This run uses the IHP SG13G2 PDK with a modified .lib file. The gates' delay, capacitance and power values were changed, so the results differ from those of the original IHP SG13G2. The other PDK files (.lef, .gds, wire RC) are unchanged.

`config.mk`:
```
export PLATFORM = ihp-sg13g2
export DESIGN_NAME = iadc_decimator
export DESIGN_NICKNAME = d
export VERILOG_FILES = /design/src/rtl/iadc_decimator.sv
export SDC_FILE = /design/constraint.sdc
export NUM_CORES = 1
export LEC_CHECK = 0
export BUFFER_PORTS_ARGS = -buffer_cell sg13g2_buf_2
export CAP_MARGIN = 20
export CORE_MARGIN = 35
export CORE_UTILIZATION = 55
export DETAILED_ROUTE_END_ITERATION = 8
export LIB_FILES = /design/modified/sg13g2_stdcell_typ_1p20V_25C.lib
export PLACE_DENSITY = 0.74
export SLEW_MARGIN = 20
export SYNTH_ARGS = -nofsm -noshare
export SYNTH_HDL_FRONTEND = slang
export SYNTH_SLANG_ARGS = --single-unit
```
`constraint.sdc`:
```
create_clock -name wb_clk_i -period 3.71 [get_ports wb_clk_i]
set_clock_uncertainty 0.1 [all_clocks]
set_input_delay 0.742 -clock wb_clk_i [delete_from_list [all_inputs] [get_ports wb_clk_i]]
set_output_delay 0.742 -clock wb_clk_i [all_outputs]
set_load 0.005 [all_outputs]
```
`src/rtl/iadc_decimator.sv`:
```
// Decimation back-end for the incremental delta-sigma ADC: one conversion per
// start, second-order cascade-of-integrators over OSR samples, valid/ready result.
module iadc_decimator #(
    parameter int OSR_W = 10,
    parameter int ACC_W = 24
) (
    input  logic             wb_clk_i,
    input  logic             wb_rst_i,
    input  logic             start_i,
    input  logic [OSR_W-1:0] osr_i,
    input  logic             mod_bit_i,
    output logic             mod_rst_o,
    output logic             mod_en_o,
    output logic             busy_o,
    output logic [ACC_W-1:0] data_o,
    output logic             valid_o,
    input  logic             ready_i,
    input  logic             clr_ovr_i,
    output logic             overrun_o
);

    typedef enum logic [1:0] {IDLE, MRST, CONV} state_t;

    state_t                   state_reg, state_next;
    logic [OSR_W-1:0]         osr_reg, osr_next;
    logic [OSR_W-1:0]         cnt_reg, cnt_next;
    logic signed [ACC_W-1:0]  acc1_reg, acc1_next;
    logic signed [ACC_W-1:0]  acc2_reg, acc2_next;
    logic signed [ACC_W-1:0]  data_reg, data_next;
    logic signed [ACC_W-1:0]  step;
    logic                     done_reg, done_next;
    logic                     valid_reg, valid_next;
    logic                     overrun_reg, overrun_next;

    always_ff @(posedge wb_clk_i) begin
        if (wb_rst_i) begin
            state_reg   <= IDLE;
            osr_reg     <= '0;
            cnt_reg     <= '0;
            acc1_reg    <= '0;
            acc2_reg    <= '0;
            data_reg    <= '0;
            done_reg    <= 1'b0;
            valid_reg   <= 1'b0;
            overrun_reg <= 1'b0;
        end else begin
            state_reg   <= state_next;
            osr_reg     <= osr_next;
            cnt_reg     <= cnt_next;
            acc1_reg    <= acc1_next;
            acc2_reg    <= acc2_next;
            data_reg    <= data_next;
            done_reg    <= done_next;
            valid_reg   <= valid_next;
            overrun_reg <= overrun_next;
        end
    end

    always_comb begin
        state_next   = state_reg;
        osr_next     = osr_reg;
        cnt_next     = cnt_reg;
        acc1_next    = acc1_reg;
        acc2_next    = acc2_reg;
        data_next    = data_reg;
        done_next    = 1'b0;
        valid_next   = valid_reg;
        overrun_next = overrun_reg & ~clr_ovr_i;
        step         = mod_bit_i ? ACC_W'(1) : {ACC_W{1'b1}};

        case (state_reg)
            IDLE: begin
                if (start_i && (osr_i != '0)) begin
                    osr_next   = osr_i;
                    cnt_next   = '0;
                    acc1_next  = '0;
                    acc2_next  = '0;
                    state_next = MRST;
                end
            end
            MRST: state_next = CONV;
            CONV: begin
                // acc2 integrates the already-updated acc1
                acc1_next = acc1_reg + step;
                acc2_next = acc2_reg + acc1_reg + step;
                cnt_next  = cnt_reg + OSR_W'(1);
                if (cnt_reg == osr_reg - OSR_W'(1)) begin
                    state_next = IDLE;
                    done_next  = 1'b1;
                end
            end
            default: state_next = IDLE;
        endcase

        // Result lands one cycle after the last sample; a same-cycle
        // handshake consumes the old result, so no overrun then.
        if (done_reg) begin
            data_next  = acc2_reg;
            valid_next = 1'b1;
            if (valid_reg && !ready_i) begin
                overrun_next = 1'b1;
            end
        end else if (valid_reg && ready_i) begin
            valid_next = 1'b0;
        end
    end

    assign mod_rst_o = wb_rst_i | (state_reg == MRST);
    assign mod_en_o  = (state_reg == CONV);
    assign busy_o    = (state_reg != IDLE);
    assign data_o    = data_reg;
    assign valid_o   = valid_reg;
    assign overrun_o = overrun_reg;

endmodule

```
`ihp-sg13g2_excerpts/config.mk`:
```
# From ihp-sg13g2/config.mk (excerpt)
# A value set with ?= is a default, which the design's own settings replace.
export DONT_USE_CELLS += \
sg13g2_lgcp_1 \
sg13g2_sighold \
sg13g2_slgcp_1 \
sg13g2_dfrbp_2
export MIN_ROUTING_LAYER    ?= Metal2
export MAX_ROUTING_LAYER    ?= Metal5
```
`ihp-sg13g2_excerpts/tech.lef`:
```
# From ihp-sg13g2/lef/sg13g2_tech.lef (excerpt)
LAYER Metal1
  TYPE ROUTING ;
  DIRECTION HORIZONTAL ;
  PITCH 0.42 ;
  WIDTH 0.16 ;
END Metal1
LAYER Metal2
  TYPE ROUTING ;
  DIRECTION VERTICAL ;
  PITCH 0.48 ;
  WIDTH 0.20 ;
END Metal2
LAYER Metal3
  TYPE ROUTING ;
  DIRECTION HORIZONTAL ;
  PITCH 0.42 ;
  WIDTH 0.20 ;
END Metal3
LAYER Metal4
  TYPE ROUTING ;
  DIRECTION VERTICAL ;
  PITCH 0.48 ;
  WIDTH 0.20 ;
END Metal4
LAYER Metal5
  TYPE ROUTING ;
  DIRECTION HORIZONTAL ;
  PITCH 0.42 ;
  WIDTH 0.20 ;
END Metal5
# From ihp-sg13g2/lef/sg13g2_stdcell.lef (excerpt)
SITE CoreSite
  CLASS CORE ;
  SIZE 0.48 BY 3.78 ;
END CoreSite
```
`ihp-sg13g2_excerpts/setRC.tcl`:
```
# From ihp-sg13g2/setRC.tcl (excerpt)
# kohm/um and pF/um, for estimates until the routed wires are extracted.
set_layer_rc -layer Metal2 -resistance 2.53519E-03 -capacitance 1.69121E-04
set_layer_rc -layer Metal3 -resistance 1.54329E-03 -capacitance 1.82832E-04
set_layer_rc -layer Metal4 -resistance 6.31424E-04 -capacitance 1.66454E-04
set_layer_rc -layer Metal5 -resistance 6.84051E-04 -capacitance 8.57431E-05
set_wire_rc -signal -resistance 2.07259E-03 -capacitance 1.73072E-04
set_wire_rc -clock -resistance 2.48603E-03 -capacitance 1.44812E-04
```
`ihp-sg13g2_excerpts/modified/cells.lib`:
```
/* modified .lib (not the original values) */
/* An excerpt, not the whole library; the values are the modified ones that the flow read. Cells:
   for some kinds of gate, the type with the most total area after synthesis (run 1). Some cells of
   the worst setup path after layout (run 1) are included. Some of that path's arcs have their delay
   table, with only the index points near the path's slews and loads. Where several tables fit an
   arc's edges, the slowest sets its delay; tables that set no delay on this path are left out. The
   other tables are samples, cut to their first index points. Everything else is left out. */
/* /design/modified/sg13g2_stdcell_typ_1p20V_25C.lib (modified) */
library (sg13g2_stdcell_typ_1p20V_25C) {
  delay_model : table_lookup;
  capacitive_load_unit (1,pf);
  leakage_power_unit : "1pW";
  time_unit : "1ns";
  voltage_unit : "1V";
  nom_voltage : 1.2;
  power_lut_template (POWER_7x7ds1) {
    variable_1 : input_transition_time;
    variable_2 : total_output_net_capacitance;
  }
  lu_table_template (TIMING_DELAY_7x7ds1) {
    variable_1 : input_net_transition;
    variable_2 : total_output_net_capacitance;
  }
  power_lut_template (passive_POWER_7x1ds1) {
    variable_1 : input_transition_time;
  }
  cell (sg13g2_a21oi_1) {
    area : 9.072;
    cell_leakage_power : 139.662;
    pin (Y) {
      direction : "output";
      function : "!((A1*A2)+B1)";
    }
    pin (A1) {
      direction : "input";
      capacitance : 0.00337559;
    }
    pin (A2) {
      direction : "input";
      capacitance : 0.00341543;
    }
    pin (B1) {
      direction : "input";
      capacitance : 0.00322368;
    }
  }
  cell (sg13g2_a22oi_1) {
    area : 10.8486;
    pin (Y) {
      direction : "output";
      function : "!((A1*A2)+(B1*B2))";
      timing () {
        related_pin : "B2";
        timing_sense : negative_unate;
        timing_type : combinational;
        when : "(A1 * !A2)";
        cell_rise (TIMING_DELAY_7x7ds1) {
          index_1 ("0.0186, 0.0966");
          index_2 ("0.001, 0.0234, 0.039");
          values ( \
            "0.0571859, 0.212112, 0.317465", \
            "0.0897604, 0.253484, 0.359246" \
          );
        }
      }
    }
    pin (A1) {
      direction : "input";
      capacitance : 0.00347604;
    }
    pin (A2) {
      direction : "input";
      capacitance : 0.00346717;
    }
    pin (B1) {
      direction : "input";
      capacitance : 0.00340241;
    }
    pin (B2) {
      direction : "input";
      capacitance : 0.00337724;
    }
  }
  cell (sg13g2_and2_1) {
    area : 9.072;
    cell_leakage_power : 299.99;
    pin (X) {
      direction : "output";
      function : "(A*B)";
    }
    pin (A) {
      direction : "input";
      capacitance : 0.00300022;
    }
    pin (B) {
      direction : "input";
      capacitance : 0.00299262;
    }
  }
  cell (sg13g2_and3_1) {
    area : 12.7008;
    pin (X) {
      direction : "output";
      function : "(A*B*C)";
      timing () {
        related_pin : "B";
        timing_sense : positive_unate;
        timing_type : combinational;
        cell_fall (TIMING_DELAY_7x7ds1) {
          index_1 ("0.0966, 0.174");
          index_2 ("0.001, 0.0234");
          values ( \
            "0.100448, 0.157964", \
            "0.124228, 0.183416" \
          );
        }
      }
    }
    pin (A) {
      direction : "input";
      capacitance : 0.00299215;
    }
    pin (B) {
      direction : "input";
      capacitance : 0.002967;
    }
    pin (C) {
      direction : "input";
      capacitance : 0.00297653;
    }
  }
  cell (sg13g2_buf_1) {
    area : 7.2576;
    cell_leakage_power : 254.832;
    pin (X) {
      direction : "output";
      function : "A";
    }
    pin (A) {
      direction : "input";
      capacitance : 0.0026708;
    }
  }
  cell (sg13g2_buf_2) {
    area : 9.072;
    pin (X) {
      direction : "output";
      function : "A";
      timing () {
        related_pin : "A";
        timing_sense : positive_unate;
        timing_type : combinational;
        cell_fall (TIMING_DELAY_7x7ds1) {
          index_1 ("0.0186, 0.0966, 0.174");
          index_2 ("0.0468, 0.078");
          values ( \
            "0.139728, 0.179785", \
            "0.18257, 0.222724", \
            "0.211934, 0.252263" \
          );
        }
      }
    }
    pin (A) {
      direction : "input";
      capacitance : 0.00309073;
    }
  }
  cell (sg13g2_dfrbpq_1) {
    area : 48.9888;
    cell_leakage_power : 622.83;
    pin (Q) {
      direction : "output";
      function : "IQ";
      timing () {
        related_pin : "CLK";
        timing_sense : non_unate;
        timing_type : rising_edge;
        cell_rise (TIMING_DELAY_7x7ds1) {
          index_1 ("0.0186, 0.0966");
          index_2 ("0.001, 0.0234");
          values ( \
            "0.157875, 0.223772", \
            "0.195822, 0.262299" \
          );
        }
      }
    }
    pin (CLK) {
      direction : "input";
      capacitance : 0.00337901;
      internal_power () {
        rise_power (passive_POWER_7x1ds1) {
          index_1 ("0.0186, 0.0966");
          values ( \
            "0.013919, 0.0134322" \
          );
        }
      }
    }
    pin (D) {
      direction : "input";
      capacitance : 0.00173194;
    }
    pin (RESET_B) {
      direction : "input";
      capacitance : 0.00620573;
    }
    ff (IQ,IQN) {
      clear : "RESET_B'";
      clocked_on : "CLK";
      next_state : "D";
    }
  }
  cell (sg13g2_inv_1) {
    area : 5.4432;
    cell_leakage_power : 143.017;
    pin (Y) {
      direction : "output";
      function : "!(A)";
      timing () {
        related_pin : "A";
        timing_sense : negative_unate;
        timing_type : combinational;
        cell_rise (TIMING_DELAY_7x7ds1) {
          index_1 ("0.0186, 0.0966");
          index_2 ("0.001, 0.0234, 0.039");
          values ( \
            "0.0176856, 0.0730113, 0.110198", \
            "0.0342567, 0.109546, 0.148214" \
          );
        }
      }
    }
    pin (A) {
      direction : "input";
      capacitance : 0.00295347;
    }
  }
  cell (sg13g2_mux2_1) {
    area : 18.144;
    cell_leakage_power : 315.314;
    pin (X) {
      direction : "output";
      function : "(!S*A0)+(S*A1)";
      timing () {
        related_pin : "A0";
        timing_sense : positive_unate;
        timing_type : combinational;
        cell_rise (TIMING_DELAY_7x7ds1) {
          index_1 ("0.0186, 0.0966, 0.174");
          index_2 ("0.001, 0.0234");
          values ( \
            "0.0614324, 0.116346", \
            "0.0890472, 0.144219", \
            "0.107839, 0.163705" \
          );
        }
      }
    }
    pin (A0) {
      direction : "input";
      capacitance : 0.00417083;
    }
    pin (A1) {
      direction : "input";
      capacitance : 0.00432692;
    }
    pin (S) {
      direction : "input";
      capacitance : 0.00757546;
    }
  }
  cell (sg13g2_nand2_1) {
    area : 7.2576;
    cell_leakage_power : 150.304;
    pin (Y) {
      direction : "output";
      function : "!(A*B)";
      internal_power () {
        related_pin : "B";
        rise_power (POWER_7x7ds1) {
          index_1 ("0.0186, 0.0966");
          index_2 ("0.001, 0.0234");
          values ( \
            "0.00170715, 0.00183627", \
            "0.00157364, 0.00171714" \
          );
        }
      }
    }
    pin (A) {
      direction : "input";
      capacitance : 0.0034054;
    }
    pin (B) {
      direction : "input";
      capacitance : 0.00351418;
    }
  }
  cell (sg13g2_nand3_1) {
    area : 9.072;
    pin (Y) {
      direction : "output";
      function : "!(A*B*C)";
      timing () {
        related_pin : "B";
        timing_sense : negative_unate;
        timing_type : combinational;
        cell_fall (TIMING_DELAY_7x7ds1) {
          index_1 ("0.0186, 0.0966");
          index_2 ("0.001, 0.0234");
          values ( \
            "0.0511822, 0.181097", \
            "0.0761289, 0.214142" \
          );
        }
      }
    }
    pin (A) {
      direction : "input";
      capacitance : 0.00339813;
    }
    pin (B) {
      direction : "input";
      capacitance : 0.0035512;
    }
    pin (C) {
      direction : "input";
      capacitance : 0.00351542;
    }
  }
  cell (sg13g2_nor2_1) {
    area : 7.2576;
    cell_leakage_power : 148.433;
    pin (Y) {
      direction : "output";
      function : "!(A+B)";
    }
    pin (A) {
      direction : "input";
      capacitance : 0.00367922;
    }
    pin (B) {
      direction : "input";
      capacitance : 0.00353206;
    }
  }
  cell (sg13g2_nor4_1) {
    area : 10.8864;
    pin (Y) {
      direction : "output";
      function : "!(A+B+C+D)";
      timing () {
        related_pin : "B";
        timing_sense : negative_unate;
        timing_type : combinational;
        cell_rise (TIMING_DELAY_7x7ds1) {
          index_1 ("0.0186, 0.0966, 0.174");
          index_2 ("0.001, 0.0234, 0.039");
          values ( \
            "0.0710227, 0.241802, 0.359077", \
            "0.0870624, 0.258628, 0.376287", \
            "0.0977888, 0.272071, 0.389976" \
          );
        }
      }
    }
    pin (A) {
      direction : "input";
      capacitance : 0.00361397;
    }
    pin (B) {
      direction : "input";
      capacitance : 0.00363363;
    }
    pin (C) {
      direction : "input";
      capacitance : 0.00359652;
    }
    pin (D) {
      direction : "input";
      capacitance : 0.00342743;
    }
  }
  cell (sg13g2_o21ai_1) {
    area : 9.072;
    cell_leakage_power : 193.759;
    pin (Y) {
      direction : "output";
      function : "!((A1+A2)*B1)";
      timing () {
        related_pin : "A2";
        timing_sense : negative_unate;
        timing_type : combinational;
        cell_rise (TIMING_DELAY_7x7ds1) {
          index_1 ("0.0186, 0.0966");
          index_2 ("0.001, 0.0234");
          values ( \
            "0.0462022, 0.170928", \
            "0.0694389, 0.199074" \
          );
        }
      }
      internal_power () {
        related_pin : "B1";
        rise_power (POWER_7x7ds1) {
          index_1 ("0.0186, 0.0966");
          index_2 ("0.001, 0.0234");
          values ( \
            "0.00181245, 0.00236207", \
            "0.00164831, 0.00210947" \
          );
        }
      }
    }
    pin (A1) {
      direction : "input";
      capacitance : 0.00360756;
    }
    pin (A2) {
      direction : "input";
      capacitance : 0.00357444;
    }
    pin (B1) {
      direction : "input";
      capacitance : 0.0034343;
    }
  }
  cell (sg13g2_or2_1) {
    area : 9.072;
    cell_leakage_power : 279.195;
    pin (X) {
      direction : "output";
      function : "(A+B)";
      timing () {
        related_pin : "A";
        timing_sense : positive_unate;
        timing_type : combinational;
        cell_rise (TIMING_DELAY_7x7ds1) {
          index_1 ("0.0186, 0.0966");
          index_2 ("0.001, 0.0234");
          values ( \
            "0.0614397, 0.133352", \
            "0.101948, 0.174431" \
          );
        }
      }
    }
    pin (A) {
      direction : "input";
      capacitance : 0.00274031;
    }
    pin (B) {
      direction : "input";
      capacitance : 0.0025498;
    }
  }
  cell (sg13g2_tiehi) {
    area : 7.2576;
    cell_leakage_power : 92.9058;
    pin (L_HI) {
      direction : "output";
      function : "1";
    }
  }
  cell (sg13g2_xnor2_1) {
    area : 14.5152;
    cell_leakage_power : 477.179;
    pin (Y) {
      direction : "output";
      function : "!(A^B)";
      timing () {
        related_pin : "A";
        timing_sense : non_unate;
        timing_type : combinational;
        cell_fall (TIMING_DELAY_7x7ds1) {
          index_1 ("0.174, 0.3294");
          index_2 ("0.001, 0.0234");
          values ( \
            "0.0738752, 0.163553", \
            "0.0938499, 0.204183" \
          );
        }
      }
    }
    pin (A) {
      direction : "input";
      capacitance : 0.00708346;
    }
    pin (B) {
      direction : "input";
      capacitance : 0.00641127;
    }
  }
}
```
Results with the modified .lib:
Use of the excerpt's cells after synthesis (run 1)
instances and area
  cell              count  total area (µm²)
  dfrbpq_1          97     4,751.9
  o21ai_1           130    1,179.4
  nand2_1           145    1,052.4
  a21oi_1           97     880.0
  xnor2_1           60     870.9
  nor2_1            83     602.4
  buf_1             78     566.1
  a22oi_1           29     314.6
  nand3_1           34     308.4
  mux2_1            15     272.2
  buf_2             29     263.1
  and2_1            26     235.9
  or2_1             22     199.6
  inv_1             36     196.0
  nor4_1            15     163.3
  and3_1            7      88.9
  tiehi             1      7.3
  other types (18)  253    3,017.3
  total             1,157  14,969.5

Slew, load and delay along the final worst setup path (run 1)
Loads are pin plus wire capacitance. Wire resistance can move a delay away from a plain table lookup.

start of the path
  path type = input to register
  input arrival = 0.7420 ns

arcs
  cell      arc      edge in and out  input wire delay (ns)  input slew (ns)  load capacitance (pF)  cell delay (ns)
  buf_2     A to X   fall to fall     0.0001                 0.0002           0.0536                 0.1378
  buf_8     A to X   fall to fall     0.0011                 0.1034           0.0414                 0.1331
  buf_1     A to X   fall to fall     0.0007                 0.0371           0.0214                 0.1263
  buf_1     A to X   fall to fall     0.0003                 0.0847           0.0347                 0.1846
  nand3_1   C to Y   fall to rise     0.0004                 0.1287           0.0090                 0.0955
  nand3_1   B to Y   rise to fall     0.0001                 0.0710           0.0140                 0.1467
  and3_1    B to X   fall to fall     0.0003                 0.1566           0.0151                 0.1556
  nor4_1    B to Y   fall to rise     0.0002                 0.0582           0.0128                 0.1694
  nand3_1   C to Y   rise to fall     0.0001                 0.1715           0.0053                 0.1233
  a221oi_1  C1 to Y  fall to rise     0.0000                 0.0819           0.0243                 0.3044
  nor3_2    B to Y   rise to fall     0.0010                 0.4170           0.0211                 0.1011
  a22oi_1   B2 to Y  fall to rise     0.0001                 0.0710           0.0072                 0.1232
  nand4_1   D to Y   rise to fall     0.0001                 0.1267           0.0137                 0.2106
  a221oi_1  A1 to Y  fall to rise     0.0002                 0.1738           0.0078                 0.2542
  xnor2_1   A to Y   rise to fall     0.0000                 0.2105           0.0048                 0.0945
  o21ai_1   A2 to Y  fall to rise     0.0000                 0.0507           0.0020                 0.0617

at the end point
  arrival = 3.1687 ns
  required time = 3.8715 ns
  path slack = 0.7028 ns

Results with the modified .lib:
==> results of run 1 <==
[metrics by stage]
step	hold WS, ns	util
6_report	0.207	0.639
5_1_grt	0.219	0.639
4_1_cts	0.206	0.639
3_5_place_dp	0.195	0.605
3_3_place_gp	0.196	0.605
2_1_floorplan	0.200	-
[metal layers]
| layer | track usage | share of wire | up-vias |
|---|---|---|---|
| Metal1 | - | - | 4252 |
| Metal2 | 0.171 | 0.51 | 3664 |
| Metal3 | 0.115 | 0.45 | 218 |
| Metal4 | 0.000156 | 0.038 | 0 |
| Metal5 | 0 | 0 | - |
[final timing paths]
kind | slack, ns | endpoint | start
min reg2reg | 0.21 | acc2_reg[5] | acc2_reg[5]
max | 0.70 | acc2_reg[22] | mod_bit_i
max reg2reg | 0.87 | acc2_reg[22] | acc1_reg[6]
min | 0.21 | acc2_reg[5] | acc2_reg[5]
[layout by cell type, fill, tap and decap left out, drive strengths merged]
cell type  netlist  routed
a22oi           29      29
a21o            36      36
tiehi            1      97
mux2            15      15
nor3            44      44
nand4           15      15
a221oi          23      23
nand3           34      34
nor2b           14      14
nand3b          10      10
xnor2           60      60
or3             10      10
nor2            83      83
o21ai          130     130
nor4            15      15
or4              2       2
and4             5       5
nand2          145     145
and2            27      27
inv             36      36
buf            116     179
xor2            33      33
or2             22      22
and3             9       9
nand2b          49      49
dfrbpq          97      97
a21oi           97      97
[power by group through the flow]
stage                     Sequential (uW)  Combinational [uW]  Clock (uW)
final                                1860                 499        1110
after global routing                 1860                 551        1170
after CTS                            1860                 493        1130
after detailed placement             1880                 488           0
after global placement               1880                 481           0
after floorplan                      1860                 425           0
[kinds of logic (layout without fill, tap and decap cells)]
family	Yosys count	after routing	synth area share
and+or+nand+nor	484	484	0.280
other	1	97	0.000485
xor gates and xnor gates	93	93	0.0902
muxes	15	15	0.0182
AOI/OAI and AO/OA	315	315	0.211
DFF	97	97	0.317
buffers and inverters	152	215	0.0825
[cell type report]
class	instances	area share
multi-input cells	907	0.537
inverters	36	0.0117
tie cells	97	0.0422
repair buffers	147	0.0711
flip-flops and latches	97	0.285
clock buffers	32	0.0530
[worst reg2reg max path: cells and delay by family, from the launching register on]
family	cells	stage delay [ns]
flip-flops	1	0.27
XOR/XNOR	1	0.09
buffers and inverters	1	0.24
AND/OR/NAND/NOR	5	0.84
AO/OA/AOI/OAI	6	1.16
[synthesized netlist by cell type, drive strengths merged, types with 33 or more instances]
library cell and count:
dfrbpq 97, nor2 83, o21ai 130, nand2 145, xor2 33, a21o 36
xnor2 60, nand3 34, a21oi 97, inv 36, nand2b 49, buf 116
nor3 44
==> results.json, run 1 <==
{
  "tightest_slew_ns": 0.417,
  "cpPeakStageDelay_ns": 0.30,
  "cts_buffer_depth": 2,
  "crit_required_ns": 3.87,
  "yosysWarnings": 1,
  "grt_max_degree": 17,
  "cts_buffers": 17,
  "final_cell_count_no_fill": 1316,
  "regArea_sq_um": 4750,
  "fin_crit_ns": 3.01,
  "violations": "max-fanout violations",
  "track_usage": 0.0701,
  "cts_resized": 0,
  "reg2regPathDepth": 13,
  "area_growth_pct": 11.5,
  "tns_ns": 0,
  "crit_fanout": 8,
  "grt_first_pass_wirelength_um": 47500,
  "synth_top_cell_area_share": 0.317,
  "n_fill_cell": 1393,
  "synth_largest_area_cell": "dfrbpq_1",
  "start_kind": "primary input",
  "slew_viol_final": 0,
  "n_antenna_cell": 0,
  "drive_above_1_share": 0.0661,
  "first_pass_iters": 5,
  "power.internal_uw": 2740,
  "start_util": 0.573,
  "synth_cell_types": 35,
  "min_period_over_period": 0.811,
  "drt_wl_total_um": 28900,
  "design_area_sq_um": 16700,
  "power.share.sequential": 0.537,
  "metal4_length_um": 1090,
  "cpMaxStageDelayCell": "a221oi_1",
  "drcViolationCount": 0,
  "antenna_left": 0,
  "p_clk_frac": 0.319,
  "grt-ovfl-total": 0,
  "cp_cell_sequence": "buf_2 -> buf_8 -> buf_1 -> buf_1 -> nand3_1 -> nand3_1 -> and3_1 -> nor4_1 -> nand3_1 -> a221oi_1 -> nor3_2 -> a22oi_1 -> nand4_1 -> a221oi_1 -> xnor2_1 -> o21ai_1",
  "antenna_found_initial": 0,
  "io_buffers": 44,
  "drv_fanout": 1,
  "nets": 1319,
  "dr_total_vias": 8134,
  "arrival_ns": 3.17,
  "cts_tree": "done",
  "cts_max_level": 4,
  "dp.cells": 1284,
  "grt_pass1_vias": 7904,
  "post_cts.repair.setup_buffers": 0,
  "p_leak_uw": 1.10,
  "timing.final.ws_setup_ns": 0.703,
  "cts_sinks": 97,
  "drv_cap": 0,
  "crit_type": "in -> reg",
  "die_y_um": 235,
  "hold_class": "reg -> reg",
  "clk_latency_ns": 0.39,
  "relSlewSlack": 0.834,
  "comb_power_share": 0.144,
  "status": "complete, but fails checks",
  "syn_inst": 1157,
  "timing.fmax_mhz": 333,
  "power_density_nw_per_um2": 207,
  "cp_top_family": "simple AND/OR/NAND/NOR gates",
  "tap_cells": 0,
  "hold_viol": 0,
  "synthTopCellsByArea": "dfrbpq_1, o21ai_1, nand2_1, a21oi_1, xnor2_1",
  "fp.dieArea_sq_um": 55200,
  "multi_input_area_sq_um": 8980,
  "core_sq_um": 26100,
  "num_rows": 42,
  "power.total_uw": 3460,
  "setup_viol": 0,
  "synth-seq-cells": 97,
  "dr_wl_metal3_um": 13000,
  "syn_avg_cell_area_sq_um": 12.9,
  "min_delay_path_depth": 1,
  "ys_seq_area_frac": 0.317,
  "ys_dominant_reg_cell": "dfrbpq_1",
  "ir_worst_vdd_mv": 4.11,
  "routedWlPerCell_um": 22.0,
  "clk_transition_reported_paths_ns": 0.04,
  "sw_frac_of_total": 0.207,
  "switchingPower_uw": 719,
  "gp_congestion": 0.496,
  "dr.first_iter.drc_count": 486,
  "rsz0062_at_grt": "false",
  "drt-metal2-wl_um": 14800,
  "hold_buffers": 0,
  "path_depth": 16,
  "place_area_sq_um": 15800,
  "hpwlAfterDp_um": 22400,
  "worst_setup_path_end_kind": "register",
  "vias_per_cell": 6.18,
  "clockRootBuffer": "buf_8",
  "pre_cts_slack_ns": 0.304,
  "die_w_um": 235,
  "cp_common_cell": "nand3_1",
  "pin_count": 45,
  "netlist_area_sq_um": 15000,
  "crit_buf_inv": 4
}
Power figures use the tool's default switching activity.
==> run 2, diff against run 1 <==
- PLACE_DENSITY: 0.74 -> 0.77
- clock period: 3.71 -> 2.7 ns (I/O delays scaled with it)
Results with the modified .lib:
==> run 2 against run 1 <==
Compared with the run above: the flow still finishes with violations (max-fanout violations); via count increased by 3.5%; critical path depth down 2; flip-flop and latch count is the same; hold slack gained 0.018 ns; critical path type is now reg -> reg; largest power group unchanged.
==> results.json, run 2 (synthesis results as in run 1) <==
{
  "drt_wl_total_um": 30500,
  "grt-ovfl-total": 0,
  "dr_total_vias": 8421,
  "timing.final.ws_setup_ns": 0.151,
  "cts_buffers": 17,
  "timing.fmax_mhz": 392,
  "clk_transition_reported_paths_ns": 0.04,
  "pin_count": 45,
  "min_period_over_period": 0.944,
  "cpPeakStageDelay_ns": 0.28,
  "cp_cell_sequence": "buf_2 -> nand2_1 -> a22oi_1 -> a221oi_1 -> or4_1 -> buf_2 -> a221oi_1 -> buf_2 -> o21ai_1 -> a22oi_1 -> nand4_1 -> a221oi_1 -> xnor2_1 -> o21ai_1",
  "start_kind": "register",
  "io_buffers": 44,
  "holdWs_ns": 0.226,
  "place_area_sq_um": 16700,
  "post_cts.repair.setup_buffers": 0,
  "pre_cts_slack_ns": -0.166,
  "cpMaxStageDelayCell": "or4_1",
  "hpwlAfterDp_um": 23800,
  "antenna_left": 0,
  "hold_class": "reg -> reg",
  "tap_cells": 0,
  "drv_fanout": 1,
  "fp.dieArea_sq_um": 55200,
  "grt_max_degree": 17,
  "antenna_found_initial": 0,
  "status": "complete, but fails checks",
  "n_fill_cell": 1353,
  "cts_tree": "done",
  "die_y_um": 235,
  "grt_first_pass_wirelength_um": 49600,
  "start_util": 0.573,
  "crit_required_ns": 2.86,
  "violations": "max-fanout violations",
  "crit_fanout": 7,
  "dr.first_iter.drc_count": 485,
  "power_density_nw_per_um2": 275,
  "slew_viol_final": 0,
  "final_cell_count_no_fill": 1418,
  "core_sq_um": 26100,
  "clk_latency_ns": 0.38,
  "cts_buffer_depth": 2,
  "drv_cap": 0,
  "ir_worst_vdd_mv": 8.50,
  "grt_pass1_vias": 8253,
  "track_usage": 0.0734,
  "crit_type": "reg -> reg",
  "setup_viol": 0,
  "dp.cells": 1386,
  "fin_crit_ns": 2.55,
  "drcViolationCount": 0,
  "hold_viol": 0,
  "drive_above_1_share": 0.0776,
  "gp_congestion": 0.507,
  "tightest_slew_ns": 0.308,
  "arrival_ns": 2.71,
  "worst_setup_path_end_kind": "register",
  "metal4_length_um": 911,
  "n_antenna_cell": 0,
  "power.total_uw": 4820,
  "area_growth_pct": 17.2,
  "design_area_sq_um": 17500,
  "die_w_um": 235,
  "num_rows": 42,
  "cts_max_level": 4,
  "relSlewSlack": 0.877,
  "routedWlPerCell_um": 21.5,
  "p_leak_uw": 1.05,
  "clockRootBuffer": "buf_8",
  "layout_common_cells": "buf_1, nand2_1, o21ai_1",
  "dr_wl_metal3_um": 13600,
  "nets": 1421,
  "first_pass_iters": 5,
  "cts_sinks": 97,
  "final_common_cell": "buf_1",
  "vias_per_cell": 5.94,
  "rsz0062_at_grt": "false",
  "drt-metal2-wl_um": 15900
}
## run 2: cell types whose count changed in the layout (fill, tap and decap cells not counted), sizes merged
cell  previous run  this run
buf            179       281
## run 2: routing by layer
layer,vias up,part of all wire,track usage
Metal1,4449,-,-
Metal3,194,0.45,0.121
Metal2,3778,0.52,0.178
Metal5,-,0,0
Metal4,0,0.030,0
## run 2: final cells by class
class | instances | area, sq um | share of cell area
Tie cell | 97 | 704 | 0.0401
Clock buffer | 32 | 885 | 0.0505
Inverter | 36 | 196 | 0.0112
Sequential cell | 97 | 4750 | 0.271
Timing Repair Buffer | 249 | 2030 | 0.116
Multi-Input combinational cell | 907 | 8980 | 0.512
## run 2: worst paths after layout
kind,from,endpoint,slack (ns),depth (start not counted)
max,acc2_reg[6],acc2_reg[22],0.15,14
min,data_o[9],data_o[9],0.23,2
max reg2reg,acc2_reg[6],acc2_reg[22],0.15,14
min reg2reg,data_o[9],data_o[9],0.23,2
## run 2: timing repair
action | CTS | global route
hold endpoints to repair | 0 | 0
hold buffers | 0 | 0
gates resized for setup | 0 | 1
endpoints found under the setup margin | 0 | 2
## run 2: metrics by stage
step	setup TNS (ns)	util
after global placement	-0.386	0.637
after floorplan	0	-
after global routing	0	0.671
after detailed placement	-0.745	0.637
after CTS	0	0.671
final	0	0.671
## run 2: power breakdown
group | total [uW] | internal [uW] | switching (uW)
Sequential | 2560 | 2510 | 46.3
Combinational | 746 | 311 | 434
Clock | 1510 | 984 | 529
## run 2: critical path: cells and delay by family, from the launching register on
| kind | cells | cell delay [ns] |
|---|---|---|
| compound gates | 7 | 1.01 |
| simple gates | 3 | 0.52 |
| flops | 1 | 0.27 |
| xor+xnor | 1 | 0.09 |
| buf+inv | 3 | 0.44 |
==> run 3, diff against run 2 <==
- CELL_PAD_IN_SITES_DETAIL_PLACEMENT: unset -> 1
- CELL_PAD_IN_SITES_GLOBAL_PLACEMENT: unset -> 1
- CORE_UTILIZATION: 55 -> 44
- PLACE_DENSITY: 0.77 -> unset
- PLACE_DENSITY_LB_ADDON: unset -> 0.1
Results with the modified .lib:
==> run 3 against run 2 <==
Compared with the run above: the flow still finishes with violations (max-fanout violations); power rose by 1.0%; setup slack got worse by 0.011 ns; cell count rose by 0.28%; first-iteration DRC count fell by 20%; sequential power barely moved; flip-flop and latch count did not move; non-clock buffer count rose by 4; critical path depth rose by 1; register-to-register slack improved by 0.03 ns.
==> results.json, run 3 (synthesis results as in run 1) <==
{
  "status": "complete, but fails checks",
  "violations": "max-fanout violations",
  "metal4_length_um": 893,
  "cts_buffer_depth": 2,
  "drv_fanout": 1,
  "track_usage": 0.0713,
  "routed.top_layer": "Metal4",
  "min_delay_path_depth": 2,
  "design_area_sq_um": 17600,
  "arrival_ns": 2.71,
  "drt_wl_total_um": 34800,
  "grt-ovfl-total": 0,
  "power_density_nw_per_um2": 276,
  "n_antenna_cell": 0,
  "timing.fmax_mhz": 391,
  "drt-metal2-wl_um": 18600,
  "antenna_left": 0,
  "place_area_sq_um": 16700,
  "reg2regPathDepth": 13,
  "cts_sinks": 97,
  "relSlewSlack": 0.876,
  "drcViolationCount": 0,
  "fp.dieArea_sq_um": 64700,
  "start_kind": "primary input",
  "io_buffers": 44,
  "crit_fanout": 7,
  "pin_count": 45,
  "ir_worst_vdd_mv": 8.16,
  "regToRegSetupSlack_ns": 0.18,
  "num_rows": 48,
  "cts_tree": "done",
  "crit_type": "in -> reg",
  "hold_viol": 0,
  "vias_per_cell": 5.92,
  "hpwlAfterDp_um": 27400,
  "crit_required_ns": 2.85,
  "reg2reg_to": "acc2_reg[22]",
  "grt_first_pass_wirelength_um": 56300,
  "holdWs_ns": 0.216,
  "slew_viol_final": 0,
  "core_sq_um": 33400,
  "tightest_slew_ns": 0.312,
  "setup_viol": 0,
  "tap_cells": 0,
  "clk_latency_ns": 0.39,
  "drive_above_1_share": 0.0816,
  "worst_setup_path_end_kind": "register",
  "hp-start": "acc2_reg[18]",
  "grt_pass1_vias": 8743,
  "antenna_found_initial": 0,
  "hold_class": "reg -> reg",
  "dr.first_iter.drc_count": 388,
  "grt_max_degree": 17,
  "first_pass_iters": 4,
  "dr_wl_metal3_um": 15300,
  "layout_common_cells": "buf_1, nand2_1, o21ai_1",
  "dr_total_vias": 8424,
  "start_util": 0.448,
  "area_growth_pct": 17.8,
  "dp.cells": 1385,
  "final_cell_count_no_fill": 1422,
  "clockRootBuffer": "buf_8",
  "cts_buffers": 17,
  "drv_cap": 0,
  "die_y_um": 254,
  "gp_congestion": 0.481,
  "clk_transition_reported_paths_ns": 0.04,
  "nets": 1425,
  "r2r_start": "acc2_reg[6]",
  "die_w_um": 254,
  "min_period_over_period": 0.948,
  "cts_max_level": 4,
  "final_common_cell": "buf_1",
  "power.total_uw": 4870,
  "fin_crit_ns": 2.56,
  "whs_endpoint": "acc2_reg[18]",
  "routedWlPerCell_um": 24.5,
  "p_leak_uw": 1.52
}
[run 3: cell count changes in the layout (fill, tap and decap cells not counted), sizes merged]
cell / previous run / this run
buf: 281 / 285
[run 3: power by group]
part	switching, uW	total [uW]	internal, uW
Clock	557	1540	984
Combinational	449	768	318
Sequential	45.9	2560	2510
[run 3: worst max path at each step]
stage	from	endpoint	slack [ns]
floorplan	mod_bit_i	acc2_reg[22]	0.07
global placement	mod_bit_i	acc2_reg[22]	-0.21
detailed placement	mod_bit_i	acc2_reg[23]	-0.31
CTS	mod_bit_i	acc2_reg[23]	0.08
global route	acc2_reg[6]	acc2_reg[22]	-0.002
finish	mod_bit_i	acc2_reg[9]	0.14
[run 3: repair_timing]
item,in CTS,in global routing
hold buffers,0,0
setup buffers,0,5
setup endpoints to repair,0,5
resized for setup,0,12
[run 3: layer usage]
metal,vias up,track usage
Metal1,4459,-
Metal2,3831,0.176
Metal3,134,0.115
Metal4,0,0.000917
Metal5,-,0
[run 3: area by class of cell]
cell class	instances	area [sq um]
Timing Repair Buffer	253	2100
Clock buffer	32	885
Tie cell	97	704
Multi-Input combinational cell	907	8990
Sequential cell	97	4760
Fill cell	2498	15800
Inverter	36	196
[run 3: through the flow]
step,setup TNS (ns),setup slack [ns],utilization
after floorplan,0,0.0741,-
after global placement,-0.967,-0.211,0.498
after detailed placement,-2.01,-0.307,0.498
after CTS,0,0.0773,0.525
after global routing,-0.00191,-0.00191,0.527
final,0,0.140,0.527
[run 3: worst max-delay path: stages]
cell	delay, ns
buf_4	0.14
buf_4	0.16
xnor2_1	0.10
xor2_1	0.15
a22oi_1	0.17
buf_1	0.12
or3_1	0.18
a221oi_1	0.25
buf_2	0.20
nand3_1	0.10
a221oi_1	0.24
o21ai_1	0.12
xnor2_1	0.09
mux2_1	0.14
o21ai_1	0.03
